<file path="src/rtl/mmio_uart_ctrl_pkg.sv">
`default_nettype none
// ----------------------------------------------------------------------------
// Module  : mmio_uart_ctrl_pkg
// Brief   : Register offsets and status bit positions for the MMIO/UART block.
// Revision: 1.0
// ----------------------------------------------------------------------------
package mmio_uart_ctrl_pkg;

  localparam logic [7:0] c_mmio_status = 8'h00;
  localparam logic [7:0] c_mmio_rxdata = 8'h04;
  localparam logic [7:0] c_mmio_txdata = 8'h08;
  localparam logic [7:0] c_mmio_cycle  = 8'h10;
  localparam logic [7:0] c_mmio_instr  = 8'h14;
  localparam logic [7:0] c_mmio_cntrst = 8'h18;

  localparam int c_stat_tx_ready   = 0;
  localparam int c_stat_rx_nonempt = 1;
  localparam int c_stat_rx_overrun = 2;

  function automatic logic [31:0] status_word(input logic tx_ready,
                                               input logic rx_nonempty,
                                               input logic rx_overrun);
    logic [31:0] w;
    w                    = '0;
    w[c_stat_tx_ready]   = tx_ready;
    w[c_stat_rx_nonempt] = rx_nonempty;
    w[c_stat_rx_overrun] = rx_overrun;
    return w;
  endfunction

endpackage
`default_nettype wire

</file>
<file path="src/rtl/mmio_rx_fifo.sv">
`default_nettype none
// ----------------------------------------------------------------------------
// Module  : mmio_rx_fifo
// Brief   : Small synchronous FIFO with extra-MSB pointers; head is combinational.
// Revision: 1.0
// ----------------------------------------------------------------------------
module mmio_rx_fifo #(
  parameter int WIDTH = 8,
  parameter int DEPTH = 4
) (
  input  logic             clk,
  input  logic             rst,
  input  logic             push,
  input  logic             pop,
  input  logic [WIDTH-1:0] wdata,
  output logic             full,
  output logic             empty,
  output logic [WIDTH-1:0] head
);

  localparam int           c_aw  = $clog2(DEPTH);
  localparam logic [c_aw:0] c_one = {{c_aw{1'b0}}, 1'b1};

  logic [c_aw:0]      r_wr_ptr;
  logic [c_aw:0]      r_rd_ptr;
  logic [WIDTH-1:0]   r_mem [DEPTH];
  logic               w_do_push;
  logic               w_do_pop;

  assign full  = (r_wr_ptr[c_aw] != r_rd_ptr[c_aw]) &&
                 (r_wr_ptr[c_aw-1:0] == r_rd_ptr[c_aw-1:0]);
  assign empty = (r_wr_ptr == r_rd_ptr);
  assign head  = r_mem[r_rd_ptr[c_aw-1:0]];

  assign w_do_push = push && !full;
  assign w_do_pop  = pop && !empty;

  always_ff @(posedge clk or negedge rst) begin
    if (!rst) begin
      r_wr_ptr <= '0;
      r_rd_ptr <= '0;
    end else begin
      if (w_do_push) r_wr_ptr <= r_wr_ptr + c_one;
      if (w_do_pop)  r_rd_ptr <= r_rd_ptr + c_one;
    end
  end

  // Storage carries no reset; an entry is only visible once written.
  always_ff @(posedge clk) begin
    if (w_do_push) r_mem[r_wr_ptr[c_aw-1:0]] <= wdata;
  end

endmodule
`default_nettype wire

</file>
<file path="src/rtl/mmio_uart_ctrl.sv">
`default_nettype none
// ----------------------------------------------------------------------------
// Module  : mmio_uart_ctrl
// Brief   : MMIO decode for UART TX/RX, cycle/instret counters, registered read data.
// Revision: 1.0
// ----------------------------------------------------------------------------
module mmio_uart_ctrl
  import mmio_uart_ctrl_pkg::*;
#(
  parameter logic [31:0] MMIO_BASE = 32'h8000_0000,
  parameter int          RX_DEPTH  = 4
) (
  input  logic        clk,
  input  logic        rst,
  input  logic [31:0] mmio_addr,
  input  logic [3:0]  mmio_we,
  input  logic        mmio_re,
  input  logic [31:0] mmio_wdata,
  output logic [31:0] mmio_rdata,
  input  logic        inst_retire,
  output logic [7:0]  tx_data,
  output logic        tx_valid,
  input  logic        tx_ready,
  input  logic [7:0]  rx_data,
  input  logic        rx_valid,
  output logic        rx_ready
);

  logic        w_hit;
  logic [7:0]  w_off;
  logic        w_wr;
  logic        w_rd;
  logic        w_tx_load;
  logic        w_tx_hs;
  logic        w_cnt_clr;
  logic        w_push;
  logic        w_pop;
  logic        w_fifo_full;
  logic        w_fifo_empty;
  logic [7:0]  w_fifo_head;
  logic [31:0] w_rd_mux;
  logic        w_unused;

  logic        r_tx_valid;
  logic [7:0]  r_tx_data;
  logic [31:0] r_cycle;
  logic [31:0] r_instr;
  logic        r_overrun;
  logic [31:0] r_rdata;

  assign w_hit     = (mmio_addr[31:8] == MMIO_BASE[31:8]);
  assign w_off     = mmio_addr[7:0];
  assign w_wr      = w_hit && (mmio_we != 4'b0000);
  assign w_rd      = w_hit && mmio_re;
  assign w_tx_hs   = r_tx_valid && tx_ready;
  assign w_tx_load = w_wr && (w_off == c_mmio_txdata) && !r_tx_valid;
  assign w_cnt_clr = w_wr && (w_off == c_mmio_cntrst);
  assign w_push    = rx_valid && !w_fifo_full;
  assign w_pop     = w_rd && (w_off == c_mmio_rxdata) && !w_fifo_empty;
  assign w_unused  = ^mmio_wdata[31:8];

  mmio_rx_fifo #(
    .WIDTH (8),
    .DEPTH (RX_DEPTH)
  ) u_rx_fifo (
    .clk   (clk),
    .rst   (rst),
    .push  (w_push),
    .pop   (w_pop),
    .wdata (rx_data),
    .full  (w_fifo_full),
    .empty (w_fifo_empty),
    .head  (w_fifo_head)
  );

  // Read data reflects state before this cycle's updates.
  always_comb begin
    w_rd_mux = '0;
    case (w_off)
      c_mmio_status: w_rd_mux = status_word(!r_tx_valid, !w_fifo_empty, r_overrun);
      c_mmio_rxdata: w_rd_mux = w_fifo_empty ? 32'd0 : {24'd0, w_fifo_head};
      c_mmio_cycle:  w_rd_mux = r_cycle;
      c_mmio_instr:  w_rd_mux = r_instr;
      default:       w_rd_mux = '0;
    endcase
  end

  always_ff @(posedge clk or negedge rst) begin
    if (!rst) begin
      r_tx_valid <= 1'b0;
      r_tx_data  <= '0;
    end else if (w_tx_hs) begin
      r_tx_valid <= 1'b0;
    end else if (w_tx_load) begin
      r_tx_valid <= 1'b1;
      r_tx_data  <= mmio_wdata[7:0];
    end
  end

  always_ff @(posedge clk or negedge rst) begin
    if (!rst) begin
      r_cycle <= '0;
      r_instr <= '0;
    end else if (w_cnt_clr) begin
      r_cycle <= '0;
      r_instr <= '0;
    end else begin
      r_cycle <= r_cycle + 32'd1;
      if (inst_retire) r_instr <= r_instr + 32'd1;
    end
  end

  // A fresh overrun wins over a same-cycle STATUS read so no event is lost.
  always_ff @(posedge clk or negedge rst) begin
    if (!rst) begin
      r_overrun <= 1'b0;
    end else if (rx_valid && w_fifo_full) begin
      r_overrun <= 1'b1;
    end else if (w_rd && (w_off == c_mmio_status)) begin
      r_overrun <= 1'b0;
    end
  end

  always_ff @(posedge clk or negedge rst) begin
    if (!rst) begin
      r_rdata <= '0;
    end else if (w_rd) begin
      r_rdata <= w_rd_mux;
    end
  end

  assign mmio_rdata = r_rdata;
  assign tx_data    = r_tx_data;
  assign tx_valid   = r_tx_valid;
  assign rx_ready   = !w_fifo_full;

endmodule
`default_nettype wire

</file>
<file path="config.mk">
export PLATFORM = ihp-sg13g2
export DESIGN_NAME = mmio_uart_ctrl
export DESIGN_NICKNAME = d
export VERILOG_FILES = /design/src/rtl/mmio_uart_ctrl_pkg.sv /design/src/rtl/mmio_rx_fifo.sv /design/src/rtl/mmio_uart_ctrl.sv
export SDC_FILE = /design/constraint.sdc
export NUM_CORES = 1
export LEC_CHECK = 0
export BUFFER_PORTS_ARGS = -buffer_cell sg13g2_buf_2
export CAP_MARGIN = 40
export CORE_MARGIN = 25
export CORE_UTILIZATION = 25
export CTS_CLUSTER_DIAMETER = 80
export DETAILED_ROUTE_END_ITERATION = 8
export PLACE_DENSITY = 0.45
export SETUP_SLACK_MARGIN = 0.3
export SYNTH_ARGS = -nofsm -noshare
export SYNTH_HDL_FRONTEND = slang
export SYNTH_HIERARCHICAL = 1
export SYNTH_SLANG_ARGS = --single-unit
</file>
<file path="constraint.sdc">
create_clock -name clk -period 2.21 [get_ports clk]
set_input_delay 0.663 -clock clk [delete_from_list [all_inputs] [get_ports clk]]
set_output_delay 0.663 -clock clk [all_outputs]
set_load 0.1 [all_outputs]
</file>
; Word level (Yosys, flattened, before mapping)
; Memory sizes are Yosys's and may differ from the RTL's.
; Cells that the tools add are included.
[totals]
output_inout_bits = 42
latch_bits = 0
ramBits = 32
reg_bits = 112
input_bits = 82
mem_count = 1
romBits = 0
wordCells = 57
[mem_list]
columns = name, depth, word_bits, read_ports, rd_clocked_by_memory_dff, write_ports, line
row1 = u_rx_fifo.r_mem, 4, 8, 1, 0, 1, mmio_rx_fifo.sv:26  ; logic [WIDTH-1:0] r_mem [DEPTH];
[classes]
n_shift = 0
bitwise_logic = 1
n_lt_le_gt_ge = 0
div = 0
n_reduce_logical = 23
n_mul = 0
eq_ne = 9
addsub = 4
muxes = 11
[op_table]
columns = op, count
row1 = one-hot mux 32 bit (4 select lines), 1
row2 = two-way mux 32 bit, 3
row3 = adder 32 x 1 -> 32 bit (second input constant), 2
row4 = equality test 24 bit (second input constant), 1
row5 = equality test 8 x 5 -> 1 bit (second input constant), 3
row6 = logical AND 1 bit, 14
row7 = equality test 8 x 3 -> 1 bit (second input constant), 1
row8 = equality test 8 x 4 -> 1 bit (second input constant), 1
row9 = zero test 8 bit, 1
row10 = two-way mux 8 bit, 1
row11 = adder 3 x 1 -> 3 bit (second input constant), 2
row12 = two-way mux 1 bit, 6
row13 = nonzero test 2 bit, 3
row14 = nonzero test 4 bit, 1
row15 = equality test 3 bit, 1
row16 = zero test 1 bit, 3
row17 = equality test 2 bit, 1
row18 = AND reduction 2 bit, 1
row19 = != test 1 bit, 1
row20 = NOT 1 bit, 1

; Longest topological paths before layout
[depth]
depth_word = 7
depth_mapped = 9
ltp_nobuf = 8

; By module
; Netlist, hierarchy kept.
[by_module_without_submodules]
columns = module, area_per_inst_um2, instances, seq_area_each_um2, cells_per_inst
row1 = mmio_uart_ctrl, 9706.0, 1, 5192.8, 539
row2 = mmio_rx_fifo, 3169.8, 1, 1861.6, 117

; Least setup slack after synthesis
; OpenSTA, ideal clock, no wires.
[synth_timing]
kind = in2reg
start = input port mmio_addr[27]
end = register u_rx_fifo.r_rd_ptr[2]
n_path_buf = 0
setup_ns = 0.123
path_stages = 6
t_required_ns = 2.087
setup_slack_ns = 0.444
arrival_ns = 1.642
path_cell_list = or4_1 > nor4_2 > nand4_1 > nor4_1 > nand4_1 > xnor2_1
[synth_between]
elab_chain_len = 5
[synth_lines]
columns = item, line
row1 = start: declaration, mmio_uart_ctrl.sv:15  ; input logic [31:0] mmio_addr,
row2 = equality test 24 bit, mmio_uart_ctrl.sv:51  ; assign w_hit = (mmio_addr[31:8] == MMIO_BASE[31:8]);
row3 = logical AND 1 bit, mmio_uart_ctrl.sv:54  ; assign w_rd = w_hit && mmio_re;
row4 = logical AND 1 bit (2 in a row), mmio_uart_ctrl.sv:59  ; assign w_pop = w_rd && (w_off == c_mmio_rxdata) && !w_fifo_empty;
row5 = via w_pop, mmio_uart_ctrl.sv:37  ; logic w_pop;
row6 = logical AND 1 bit, mmio_rx_fifo.sv:36  ; assign w_do_pop = pop && !empty;
row7 = end signal: assignment, mmio_rx_fifo.sv:44  ; if (w_do_pop) r_rd_ptr <= r_rd_ptr + c_one;
row8 = end: declaration, mmio_rx_fifo.sv:25  ; logic [c_aw:0] r_rd_ptr;
; The timed path passes the listed nets, and every way through them passes these cells.
; A chain may end at the register's enable or synchronous reset.

; Final worst setup path
[layout_timing]
start = register u_rx_fifo.r_wr_ptr[0]
end = output port rx_ready
[layout_between]
elab_chain_len = 3
[layout_lines]
columns = item, line
row1 = start: declaration, mmio_rx_fifo.sv:24  ; logic [c_aw:0] r_wr_ptr;
row2 = start signal: assignment, mmio_rx_fifo.sv:43  ; if (w_do_push) r_wr_ptr <= r_wr_ptr + c_one;
row3 = equality test 2 bit, mmio_rx_fifo.sv:31  ; (r_wr_ptr[c_aw-1:0] == r_rd_ptr[c_aw-1:0]);
row4 = logical AND 1 bit, mmio_rx_fifo.sv:30  ; assign full = (r_wr_ptr[c_aw] != r_rd_ptr[c_aw]) &&
row5 = via w_fifo_full, mmio_uart_ctrl.sv:38  ; logic w_fifo_full;
row6 = zero test 1 bit, mmio_uart_ctrl.sv:135  ; assign rx_ready = !w_fifo_full;
row7 = end: declaration, mmio_uart_ctrl.sv:26  ; output logic rx_ready
; The timed path passes the listed nets, and every way through them passes these cells.

==> results.md <==
* Run status: finished, violations left
* Failing checks: max-fanout violations
* Largest net degree at the start of global routing at 17
* Final period util at 0.8056
* Total CTS buffers at 49
* Placed cells at 805
* Syn Inst Count at 656
* CTS clk-pin slew, worst paths at 0.03 ns
* Final setup fails at 0
* Cell Rows at 59
* Nets@finish at 940
* Vias per Instance at 5.901
* Number of global-route vias before repair at 5560
* Final Hold Viols at 0
* Peak VDD IR at 0.009620 V
* Grt ovf at 0
* DR WL/cell at 29.68 µm
* Max Slew Vio Count at 0
* Die ar. at 76700 µm²
* Routed vias at 5146
* Area leader, netlist: dfrbpq_1
* Worst path cell trace: xnor2_1, nand3_1, inv_1, inv_1, buf_4
* Layout Cells excl Fill at 872
* I/O Pins at 124
* H-tree Lvls at 5
* Cell Area, Synth at 12880 µm²
* Most used cell, CP: inv_1
* CORE AREA at 50420 µm²
* Max Root-Sink Buffers at 3
* #FFs+latches synth at 144
* Fmax at 561.7 MHz
* Initial Util at 0.2554
* Power per cell area at 513.3 nW/µm²
* Worst hold path class: flip-flop to flip-flop
* # hold bufs at CTS at 0
* Synth top area cells: dfrbpq_1 (55%), mux2_1 (5.6%), nor2_1 (4.1%), xnor2_1 (3.9%), xor2_1 (3.8%)
* Clock Latency Late Sink at 0.37 ns
* Initial antenna violation count at 0
* Slowest stage delay, CP at 0.24 ns
* Skew final at 0.004294 ns
* Required @ worst endpoint at 1.55 ns
* DR WL Metal4 at 145 µm
* First-pass GRT wire length at 39.77 mm
* Max FO, Critical Path at 6
* Startpoint type of the worst setup path: flip-flop
* Final antenna-violating net count at 0
* Most common cell after layout, fill and taps aside: dfrbpq_1
* Min Tclk post-route at 1.780 ns
* Metal3 wire length at 10.85 mm
* Critical path's top delay family: buffers and inverters
* Area Growth Syn to Fin at 20.85%
* Die X at 277.0 µm
* Synth warnings at 4
* Unrepaired setup endpoints after global routing: no
* Critical Path Slowest Stage Cell: dfrbpq_1
* # diodes at 0
* Pre-antenna DRT Iters at 4
* DRC Markers at 0
* Routability cong. at 0.4857
* Least-Margin Pin Slew at 0.3674 ns
* Max cap viols at 0
* Min Hold Slack at 0.2766 ns
* CTS tree: built
* Most frequent cells in the layout: dfrbpq_1 (143), buf_2 (105), nor2_1 (72)
* Top routing layer in use: Metal4
* Max-fanout violation count at 1
* Metal2 WL at 14.89 mm
* Total Wirelength at 25.89 mm
* Die Span Y at 277.0 µm
* Worst Path Buf+Inv at 3
* GRT Total Usage at 0.04563
* Worst Setup End Kind: output pin
* Layout cell share with drive strength beyond 1 at 0.1927
* CTS Sinks at 144
* Setup TNS at 0 ns
* Crit path kind: flip-flop to output pin
* CP arrival at 1.12 ns
* Static leakage at 2260 nW
* # Taps at 0
* Seq/Total Area, Yosys at 0.5479
* Avg Inst Size Synth at 19.63 µm²
* Synth unique cells at 33
* Root Driver: buf_8
* Synth top area share at 0.5479
* Number of port buffers at 99
* Max_slew headroom at 0.8535
* Post-DP HPWL at 19.86 mm
* Drt first-iter violations at 246
==> worst paths after layout <==
check	start	to	slack, ns	cells past startpoint
worst max-delay path	u_rx_fifo/r_wr_ptr[0]$_DFFE_PN0P_	rx_ready	0.43	5
worst min-delay path	mmio_rdata[19]$_DFFE_PN0P_	mmio_rdata[19]$_DFFE_PN0P_	0.28	2
worst max register to register	u_rx_fifo/r_rd_ptr[0]$_DFFE_PN0P_	mmio_rdata[7]$_DFFE_PN0P_	0.69	5
worst min register to register	mmio_rdata[19]$_DFFE_PN0P_	mmio_rdata[19]$_DFFE_PN0P_	0.28	2
max in group asynchronous	rst	tx_data[7]$_DFFE_PN0P_	1.09	3
min in group asynchronous	rst	mmio_rdata[11]$_DFFE_PN0P_	0.55	1
==> logic make-up after synthesis <==
group	after synthesis	share of synthesized area
muxes	48	0.08004
DFF	144	0.5479
AOI/OAI and AO/OA	75	0.05995
and+or+nand+nor	251	0.1759
other	1	0.0005637
buffers and inverters	68	0.05792
xor gates and xnor gates	69	0.07779
==> layer usage <==
layer,vias to the layer above,track usage
Metal4,0,0
Metal1,2813,-
Metal5,-,0
Metal2,2305,0.1158
Metal3,28,0.07122
==> cells in the mapped netlist (all sizes together) <==
cell type,number
a21o,1
a21oi,5
a221oi,7
a22oi,28
and2,13
and3,6
and4,10
buf,52
dfrbpq,144
inv,16
mux2,40
mux4,8
nand2,56
nand2b,3
nand3,31
nand3b,1
nand4,21
nor2,72
nor2b,3
nor3,8
nor4,22
o21ai,34
or3,3
or4,2
tiehi,1
xnor2,35
xor2,34
==> layout make-up <==
cell class                 instances  area [µm²]
inverter                          16       87.09
sequential                       144        7056
multi-input combinational        443        5069
clock inverter                    16       87.09
timing repair buffer             172        1526
tie                               32       232.2
fill                            3343       34860
clock buffer                      49        1504
==> worst min-delay path, stage by stage, from the launching register on <==
cell      delay, ns
dfrbpq_1       0.17
nand2_1        0.03
o21ai_1        0.04
==> report_power, final <==
part           switching, W  internal, W
sequential         0.000167      0.00405
combinational      0.000271     0.000388
clock              0.000945      0.00217
total               0.00138      0.00660
==> registers in the layout, indices dropped and copies added (netlist names) <==
| register | count |
|---|---|
| u_rx_fifo/r_mem | 32 |
| tx_data | 8 |
| mmio_rdata | 32 |
| r_instr | 32 |
| u_rx_fifo/r_rd_ptr | 3 |
| r_overrun | 1 |
| tx_valid | 1 |
| r_cycle | 32 |
| u_rx_fifo/r_wr_ptr | 3 |
==> stage by stage <==
step	total power, W	area, µm²	worst slack (ns)	util
after floorplan	0.004702	13100	0.4441	-
after detailed placement	0.004904	13950	0.1153	0.2767
final	0.007989	15560	0.4297	0.3086
after global placement	0.004895	13950	0.1424	0.2767
after CTS	0.008042	15540	0.3048	0.3083
after global routing	0.008277	15560	0.3183	0.3086
==> timing repair <==
| item | 4_1_cts | 5_1_grt |
|---|---|---|
| endpoints found under the hold margin | 0 | 0 |
| endpoints found under the setup margin | 1 | 1 |
| gates resized for setup | 1 | 1 |
| pin swaps | 0 | 2 |
| setup buffers | 0 | 2 |
Power figures use the tool's default switching activity.
